File: config.mk
export PLATFORM = ihp-sg13g2
export DESIGN_NAME = iter_alu
export DESIGN_NICKNAME = d
export VERILOG_FILES = /design/src/rtl/iter_alu.sv
export SDC_FILE = /design/constraint.sdc
export NUM_CORES = 1
export LEC_CHECK = 0
export BUFFER_PORTS_ARGS = -buffer_cell sg13g2_buf_4
export CAP_MARGIN = 20
export CELL_PAD_IN_SITES_DETAIL_PLACEMENT = 0
export CELL_PAD_IN_SITES_GLOBAL_PLACEMENT = 1
export CORE_AREA = 25 25 339 342
export CTS_CLUSTER_SIZE = 6
export DETAILED_ROUTE_END_ITERATION = 16
export DIE_AREA = 0 0 364 367
export PLACE_DENSITY = 0.7
export SLEW_MARGIN = 20
export SYNTH_ARGS = -nofsm -noshare
export SYNTH_HDL_FRONTEND = slang
export SYNTH_SLANG_ARGS = --single-unit
export TNS_END_PERCENT = 100
File: constraint.sdc
create_clock -name clk -period 2.7 [get_ports clk]
set_clock_uncertainty 0.05 [all_clocks]
set_input_delay 0.54 -clock clk [delete_from_list [all_inputs] [get_ports clk]]
set_output_delay 0.54 -clock clk [all_outputs]
set_load 0.05 [all_outputs]
File: src/rtl/iter_alu.sv
// Registered ALU for the multicycle datapath: single-cycle RV32I ops plus
// iterative MUL/MULHU/DIVU/REMU behind a start/busy/done handshake.
module iter_alu #(
    parameter int WIDTH = 32
) (
    input  logic             clk,
    input  logic             rst,
    input  logic             start,
    input  logic [3:0]       op,
    input  logic [WIDTH-1:0] a,
    input  logic [WIDTH-1:0] b,
    output logic [WIDTH-1:0] result,
    output logic             busy,
    output logic             done,
    output logic             Zero,
    output logic             SignBit
);
    // state | meaning
    // IDLE  | accepting starts; simple ops complete here in one edge
    // RUN   | iterating multiply/divide, one bit per cycle

    localparam int SHW = $clog2(WIDTH);
    localparam logic [SHW:0] CNT_INIT = (SHW+1)'(WIDTH);
    localparam logic [SHW:0] CNT_ONE  = (SHW+1)'(1);

    typedef enum logic {IDLE, RUN} state_t;

    state_t             state_q, state_d;
    logic [SHW:0]       cnt_q, cnt_d;
    logic [2*WIDTH-1:0] acc_q, acc_d;
    logic [WIDTH-1:0]   opnd_q, opnd_d;
    logic               div_q, div_d;
    logic               hi_q, hi_d;
    logic [WIDTH-1:0]   result_q, result_d;
    logic               done_q, done_d;

    logic [WIDTH-1:0]   simple_res;
    logic [SHW-1:0]     shamt;
    logic [WIDTH:0]     mul_sum;
    logic [2*WIDTH-1:0] mul_next;
    logic [WIDTH:0]     div_shift;
    logic [WIDTH-1:0]   div_diff;
    logic               div_ge;
    logic [2*WIDTH-1:0] div_next;
    logic [2*WIDTH-1:0] step_next;

    assign shamt = b[SHW-1:0];

    always_comb begin
        simple_res = '0;
        case (op)
            4'd0: simple_res = a + b;
            4'd1: simple_res = a - b;
            4'd2: simple_res = a & b;
            4'd3: simple_res = a | b;
            4'd4: simple_res = a ^ b;
            4'd5: simple_res = {{(WIDTH-1){1'b0}}, $signed(a) < $signed(b)};
            4'd6: simple_res = {{(WIDTH-1){1'b0}}, a < b};
            4'd7: simple_res = a << shamt;
            4'd8: simple_res = a >> shamt;
            4'd9: simple_res = $signed(a) >>> shamt;
            default: simple_res = '0;
        endcase
    end

    // Multiply: acc = {partial product high, remaining multiplier bits}.
    // Divide:   acc = {partial remainder, dividend bits becoming quotient}.
    always_comb begin
        mul_sum   = {1'b0, acc_q[2*WIDTH-1:WIDTH]} + (acc_q[0] ? {1'b0, opnd_q} : '0);
        mul_next  = {mul_sum, acc_q[WIDTH-1:1]};
        div_shift = {acc_q[2*WIDTH-1:WIDTH], acc_q[WIDTH-1]};
        div_ge    = div_shift >= {1'b0, opnd_q};
        div_diff  = div_shift[WIDTH-1:0] - opnd_q;
        div_next  = {(div_ge ? div_diff : div_shift[WIDTH-1:0]), acc_q[WIDTH-2:0], div_ge};
        step_next = div_q ? div_next : mul_next;
    end

    always_comb begin
        state_d  = state_q;
        cnt_d    = cnt_q;
        acc_d    = acc_q;
        opnd_d   = opnd_q;
        div_d    = div_q;
        hi_d     = hi_q;
        result_d = result_q;
        done_d   = 1'b0;
        case (state_q)
            IDLE: begin
                if (start) begin
                    if (op inside {4'd10, 4'd11, 4'd12, 4'd13}) begin
                        state_d = RUN;
                        cnt_d   = CNT_INIT;
                        div_d   = op[2];
                        hi_d    = op[0];
                        opnd_d  = op[2] ? b : a;
                        acc_d   = {{WIDTH{1'b0}}, (op[2] ? a : b)};
                    end else begin
                        result_d = simple_res;
                        done_d   = 1'b1;
                    end
                end
            end
            RUN: begin
                acc_d = step_next;
                cnt_d = cnt_q - CNT_ONE;
                if (cnt_q == CNT_ONE) begin
                    state_d  = IDLE;
                    result_d = hi_q ? step_next[2*WIDTH-1:WIDTH] : step_next[WIDTH-1:0];
                    done_d   = 1'b1;
                end
            end
            default: state_d = IDLE;
        endcase
    end

    always_ff @(posedge clk) begin
        if (rst) begin
            state_q  <= IDLE;
            cnt_q    <= '0;
            acc_q    <= '0;
            opnd_q   <= '0;
            div_q    <= 1'b0;
            hi_q     <= 1'b0;
            result_q <= '0;
            done_q   <= 1'b0;
        end else begin
            state_q  <= state_d;
            cnt_q    <= cnt_d;
            acc_q    <= acc_d;
            opnd_q   <= opnd_d;
            div_q    <= div_d;
            hi_q     <= hi_d;
            result_q <= result_d;
            done_q   <= done_d;
        end
    end

    assign result  = result_q;
    assign busy    = (state_q == RUN);
    assign done    = done_q;
    assign Zero    = (result_q == '0);
    assign SignBit = result_q[WIDTH-1];

endmodule

==> flow_summary.toml, run 1 <==
[detailed_routing]
drt-vias-per-instance = 6.538
routed-via-count = 27380
wire_per_inst_um = 30.03
routed_wirelength_um = 125800
routed-wl-metal3_um = 53560
postRouteAntennaNets = 0
route.layer.metal2.wl_um = 60110
dr.pass1.iters = 5
drt_iter0_drc = 2210
metal4RoutedLength_um = 11820
drcViolationCount = 0

[timing]
slew_violations = 0
final_period_minus_worst_setup_slack_ps = 2836
final.period_utilization_pct = 105.1
setup_total_negative_slack_ps = -1750
fin_ws_ps = -136.4
max_slew.worst_pin.slew_ps = 479.9
relative_slew_margins_pct = 80.86
setup_viol = 40
timing.fmax_ghz = 0.3526
rsz0062_at_grt = "true"
hold_violations = 0
drv_fanout = 1

[finish]
layout_commonest_cell = "buf_1"
areaGrowthSynthToFinish_pct = 23.78
final_layout_size_suffix_gt1_share_pct = 10.08
commonest_cells_after_routing_fill_and_taps_aside = "buf_1, nor2_1, a21oi_1"
multi_input_comb_area_sq_um = 27680
finalNonFillerCells = 4188
seqCellArea_sq_um = 6773
nFillCells = 6191
finalNetCount = 4251
antenna_cells = 0

[setup_path]
worst-r2r-setup-slack_ps = -140
cp_data_required_time_ps = 2810
timing_worst_setup_path_type = "reg -> reg"
cp-end-kind = "flop"
worst_r2r_endpoint = "result[30]$_SDFFE_PP0P_"
start_kind = "flop"
timing.critical_path.arrival_ps = 2940
worst_r2r_path_depth = 22
worst_r2r_startpoint = "opnd_q[10]$_SDFFE_PP0P_"
worst-path-max-fanout = 5

[clock_network]
numClockSinks = 138
insertion_delay_ps = 300
hold_buffers = 0
h-tree-depth = 5
cts_tree = "built"
cts_inserted_buffers = 49
cts-root-to-sink-buffers = 3
clkTransAtPathRegs_ps = 20
root_buffer = "buf_16"

[yosys]
ys_warn_count = 1
netlist_instances = 3407
syn-cell-area_sq_um = 38190
synth_cell_type_count = 38
synthFlopType = "dfrbpq_1"
synth_area_per_cell_sq_um = 11.21
seq_area_frac_synth_pct = 17.70
synth-seq-cells = 138

[run]
cap_violations = 0

[floorplanning]
die_w_um = 364
rows = 83
well_tap_cells = 0
top_level_ports = 107
initial_utilization_pct = 38.84
fp.coreArea_sq_um = 98340
fp.dieH_um = 367
die_area_sq_um = 133600

[global_route]
grt_max_degree = 17
grt-ovfl-total = 0
grt_antenna_before_repair = 1
first_pass_grt_wire_length_um = 185400
first_global_vias = 25840
grt_util_all_layers_pct = 11.88

[worst_hold_path]
hold_class = "reg -> reg"
hold_startpoint = "cnt_q[3]$_SDFFE_PP0P_"
holdPathStages = 2
hold-path-endpoint = "cnt_q[3]$_SDFFE_PP0P_"

[placed_design]
port-buffer-count = 106
gp_congestion = 0.5780
hpwl_after_dpl_um = 105500
detailedPlace.worstSlack_ps = -369.7
dp_cells = 4054

[power_and_ir_drop]
worst_ir_drop_vdd_mv = 15.51
static-leakage-power_nw = 3409
pwr_density_cell_nw_per_um2 = 195.2

[outcome]
outcome = "finished, violations left"
failed_checks = "fanout limit, setup timing"
-- stage by stage --
stage          util [%]  area (sq um)  total power, mW  hold WS [ps]
3_3_place_gp      44.30         43560            5.435         250.4
2_1_floorplan         -         39210            4.612         236.3
3_5_place_dp      44.30         43560            5.467         264.8
6_report          48.07         47280            9.229         272.6
4_1_cts           47.13         46350            9.083         271.6
5_1_grt           48.07         47280            9.566         284.3
-- worst max-delay path, cell delays in order (launching register included) --
cell and delay (ps):
dfrbpq_2 200, buf_8 90, buf_8 70, xnor2_1 100
nor3_2 120, nor3_2 70, buf_2 80, buf_1 60
o21ai_1 150, a221oi_1 110, buf_4 130, o21ai_1 150
nand4_1 120, buf_2 110, nand4_1 50, buf_2 100
and3_1 130, a21o_1 100, a21o_1 110, nand4_1 130
mux2_1 180, a22oi_1 120, a221oi_1 140
-- power by group --
part	internal, mW	switching (mW)
clock network	2.64	0.965
registers	2.93	0.0921
logic	1.07	1.53
-- area by class of cell --
cell class | instances | area share (%)
Multi-Input combinational cell | 2739 | 58.54
Timing Repair Buffer | 1015 | 19.04
Sequential cell | 138 | 14.33
Clock buffer | 49 | 4.701
Tie cell | 138 | 2.119
Inverter | 99 | 1.151
Clock inverter | 10 | 0.1151
-- metal layers --
metal / share of wire (%) / global-route usage, % / vias to the layer above
Metal1: - / - / 13190
Metal2: 48 / 29.65 / 12580
Metal3: 43 / 18.09 / 1579
Metal4: 9.4 / 1.092 / 37
Metal5: 0.21 / 0 / -
-- flip-flops by register name (all words and copies together) (netlist names) --
name,cells
hi_q,1
done,1
busy,1
acc_q,64
cnt_q,6
result,32
div_q,1
opnd_q,32
-- cells in the mapped netlist (all sizes together), types with 48 or more instances --
cell type	instances	share of area, %
a21oi	372	8.9
xnor2	121	4.6
dfrbpq	138	18
nand2	326	6.2
inv	99	1.4
o21ai	338	8.0
mux2	158	7.5
nand3	97	2.3
a221oi	76	2.9
a22oi	88	2.5
nand2b	77	1.8
buf	430	9.8
xor2	48	1.8
nor2b	98	2.3
nor2	531	10
and2	57	1.4
nor3	108	2.6
-- cell families after synthesis --
kind of cell    after synthesis  share of synthesized area [%]
buf+inv                     529                          11.22
xor+xnor                    169                          6.423
compound gates              921                          23.89
mux                         164                          8.105
flops                       138                          17.70
other cells                   1                        0.01900
simple gates               1485                          32.64
-- worst max path at each step --
stage | from | to | slack, ps | depth (start not counted)
floorplan | b[2] | result[31]$_SDFFE_PP0P_ | -50 | 21
global placement | a[0] | result[30]$_SDFFE_PP0P_ | -310 | 19
detailed placement | a[0] | result[0]$_SDFFE_PP0P_ | -370 | 19
CTS | opnd_q[13]$_SDFFE_PP0P_ | result[15]$_SDFFE_PP0P_ | -40 | 18
global route | acc_q[39]$_SDFFE_PP0P_ | result[12]$_SDFFE_PP0P_ | -290 | 18
finish | opnd_q[10]$_SDFFE_PP0P_ | result[30]$_SDFFE_PP0P_ | -140 | 22
-- repair_timing --
item / 4_1_cts / 5_1_grt
gates cloned: 0 / 0
setup buffers: 44 / 48
pin swaps: 48 / 116
setup endpoints to repair: 53 / 65
resized for setup: 31 / 115
No activity file was read; power rests on OpenSTA's default activity.
==> run 2, diff against run 1 <==
ABC_AREA = 1   (was default)
CORE_AREA = 25 25 323 326   (was 25 25 339 342)
DIE_AREA = 0 0 348 351   (was 0 0 364 367)
MAX_ROUTING_LAYER = Metal4   (was default)
PLACE_DENSITY = 0.71   (was 0.7)
==> flow_summary.toml, run 2 <==
[finish]
flip_flop_count_of_the_largest_register_after_layout = 64
antenna_cells = 0
nFillCells = 5608
commonest_cells_after_routing_fill_and_taps_aside = "buf_1, nand2_1, a21oi_1"
final_layout_size_suffix_gt1_share_pct = 13.87
finalNetCount = 4194
max_flop_register = "acc_q"
stdcell_area_sq_um = 43880
multi_input_comb_area_sq_um = 22470
areaGrowthSynthToFinish_pct = 28.10
seqCellArea_sq_um = 6771
layout_commonest_cell = "buf_1"

[global_route]
gr-usage-metal2_pct = 29.30
grt_max_degree = 17
grt-ovfl-total = 0
globalRoutemetal4Util_pct = 0.9850
first_pass_grt_wire_length_um = 164400
grt_antenna_before_repair = 1
metal3_usage_pct = 17.07
first_global_vias = 23660
gr-max-usage-layer = "Metal2"
grt_util_all_layers_pct = 15.89

[yosys]
synth_comb_area_leader = "simple AND/OR/NAND/NOR gates"
yosys.area_share.simple_pct = 33.35
synthFlopType = "dfrbpq_1"
synth.most_common_cell = "nand2_1"
syn-cell-area_sq_um = 34260
synth_area_per_cell_sq_um = 11.01
post_synth_most_frequent_cells = "nand2_1, a21oi_1, nor2_1, o21ai_1, inv_1"
synth_cell_type_count = 39
synthMuxAreaShare_pct = 2.331
biggest_area_consumer_among_synthesized_cells = "dfrbpq_1"
synthTopCellsByArea = "dfrbpq_1, a21oi_1, nand2_1"
compound_gate_fraction_of_synth_area_pct = 26.44
synth-seq-cells = 138
netlist_instances = 3112
synth.top_cell.area_share_pct = 19.74
seq_area_frac_synth_pct = 19.74
ys_warn_count = 1
synth-xor-area-share_pct = 2.500

[detailed_routing]
wire_per_inst_um = 26.62
drt_iter0_drc = 2123
route.layer.metal2.wl_um = 55040
drcViolationCount = 0
postRouteAntennaNets = 0
routed-wl-metal3_um = 45320
drt-vias-per-instance = 5.988
dr.pass1.iters = 5
routed_wirelength_um = 110000
routed-via-count = 24740
metal4RoutedLength_um = 9597

[floorplanning]
fp.coreArea_sq_um = 88730
die_w_um = 348
rows = 79
fp.dieH_um = 351
top_level_ports = 107
well_tap_cells = 0
initial_utilization_pct = 38.61
die_area_sq_um = 122100

[setup_path]
worst-path-max-fanout = 3
timing_worst_setup_path_type = "reg -> reg"
worst_r2r_endpoint = "result[29]$_SDFFE_PP0P_"
timing.critical_path.from = "opnd_q[1]$_SDFFE_PP0P_"
worst_r2r_path_depth = 44
timing.critical_path.arrival_ps = 3560
most_frequent_cp_cell = "nand2_2"
critPathMaxStageDelay_ps = 180
cp-end-kind = "flop"
worst_r2r_startpoint = "opnd_q[1]$_SDFFE_PP0P_"
worst-r2r-setup-slack_ps = -750
critical-path-slowest-cell = "dfrbpq_2"
start_kind = "flop"
cp_data_required_time_ps = 2810
worst_setup_path_endpoint = "result[29]$_SDFFE_PP0P_"

[timing]
setup_viol = 65
slew_violations = 0
max_slew.worst_pin.slew_ps = 647.4
setup_total_negative_slack_ps = -40900
hold_violations = 0
fin_ws_ps = -745.2
final_period_minus_worst_setup_slack_ps = 3445
final.period_utilization_pct = 127.6
relative_slew_margins_pct = 74.18
drv_fanout = 1
timing.fmax_ghz = 0.2903
rsz0062_at_grt = "true"

[clock_network]
cts_tree = "built"
numClockSinks = 138
root_buffer = "buf_16"
clkTransAtPathRegs_ps = 20
cts-root-to-sink-buffers = 3
cts_inserted_buffers = 49
insertion_delay_ps = 300
hold_buffers = 0
h-tree-depth = 5

[worst_hold_path]
holdPathStages = 2
hold_class = "reg -> reg"

[placed_design]
port-buffer-count = 106
gp_congestion = 0.8966
placedInstanceArea_sq_um = 39310
hpwl_after_dpl_um = 90380

[run]
cap_violations = 0

[power_and_ir_drop]
static-leakage-power_nw = 3014
pwr_density_cell_nw_per_um2 = 204.7
worst_ir_drop_vdd_mv = 6.297

[outcome]
failed_checks = "fanout limit, setup timing"
outcome = "finished, violations left"
[run 2: worst min-delay path by stage]
| stage | startpoint | endpoint | slack (ps) |
|---|---|---|---|
| 4_1_cts | acc_q[56]$_SDFFE_PP0P_ | acc_q[56]$_SDFFE_PP0P_ | 260 |
| 3_3_place_gp | acc_q[23]$_SDFFE_PP0P_ | acc_q[23]$_SDFFE_PP0P_ | 240 |
| 6_report | acc_q[6]$_SDFFE_PP0P_ | acc_q[6]$_SDFFE_PP0P_ | 260 |
| 3_5_place_dp | acc_q[23]$_SDFFE_PP0P_ | acc_q[23]$_SDFFE_PP0P_ | 250 |
| 2_1_floorplan | acc_q[10]$_SDFFE_PP0P_ | acc_q[10]$_SDFFE_PP0P_ | 230 |
| 5_1_grt | acc_q[56]$_SDFFE_PP0P_ | acc_q[56]$_SDFFE_PP0P_ | 270 |
[run 2: metrics by stage]
step	util [%]	total power [mW]	hold slack [ps]	worst slack, ps	std cells
2_1_floorplan	-	4.369	233.4	-383.3	3249
3_3_place_gp	44.30	5.044	243.2	-673.6	3830
3_5_place_dp	44.31	5.073	247.0	-704.3	3831
4_1_cts	49.05	8.880	257.7	-545.9	4122
5_1_grt	49.46	9.321	268.0	-974.8	4131
6_report	49.46	8.981	257.7	-745.2	4131
[run 2: kinds of logic after synthesis]
kind of cell	after synthesis
muxes	44
buffers and inverters	596
AOI/OAI and AO/OA	920
other	1
and+or+nand+nor	1354
DFF	138
xor gates and xnor gates	59
[run 2: timing repair]
action                                 CTS  global route
resized for setup                       33            54
endpoints found under the hold margin    0             0
gates cloned                             0             0
setup buffers                          234            42
pin swaps                               29            52
setup endpoints to repair               65            65
[run 2: routing by layer]
layer   part of all wire [%]  vias to the layer above
Metal1                     -                    12270
Metal4                   8.7                        0
Metal3                    41                     1208
Metal2                    50                    11260
Metal5                     0                        -
[run 2: cell type report]
cell class	instances	area share (%)
Clock buffer	49	5.065
Tie cell	138	2.282
Timing Repair Buffer	1083	21.30
Clock inverter	10	0.1240
Sequential cell	138	15.43
Multi-Input combinational cell	2377	51.22
Inverter	336	4.581
[run 2: worst max-delay path: cells and delay by family, from the launching register on]
family,cells,cell delay [ps]
simple gates,32,2090
buf+inv,7,460
compound gates,4,400
flops,1,180
xor+xnor,1,100
[run 2: where the power goes]
part           switching [mW]  internal [mW]  total, mW
Combinational            1.43          0.970       2.40
Clock                   0.947           2.64       3.59
Sequential             0.0825           2.92       3.00
Total                    2.46           6.52       8.98
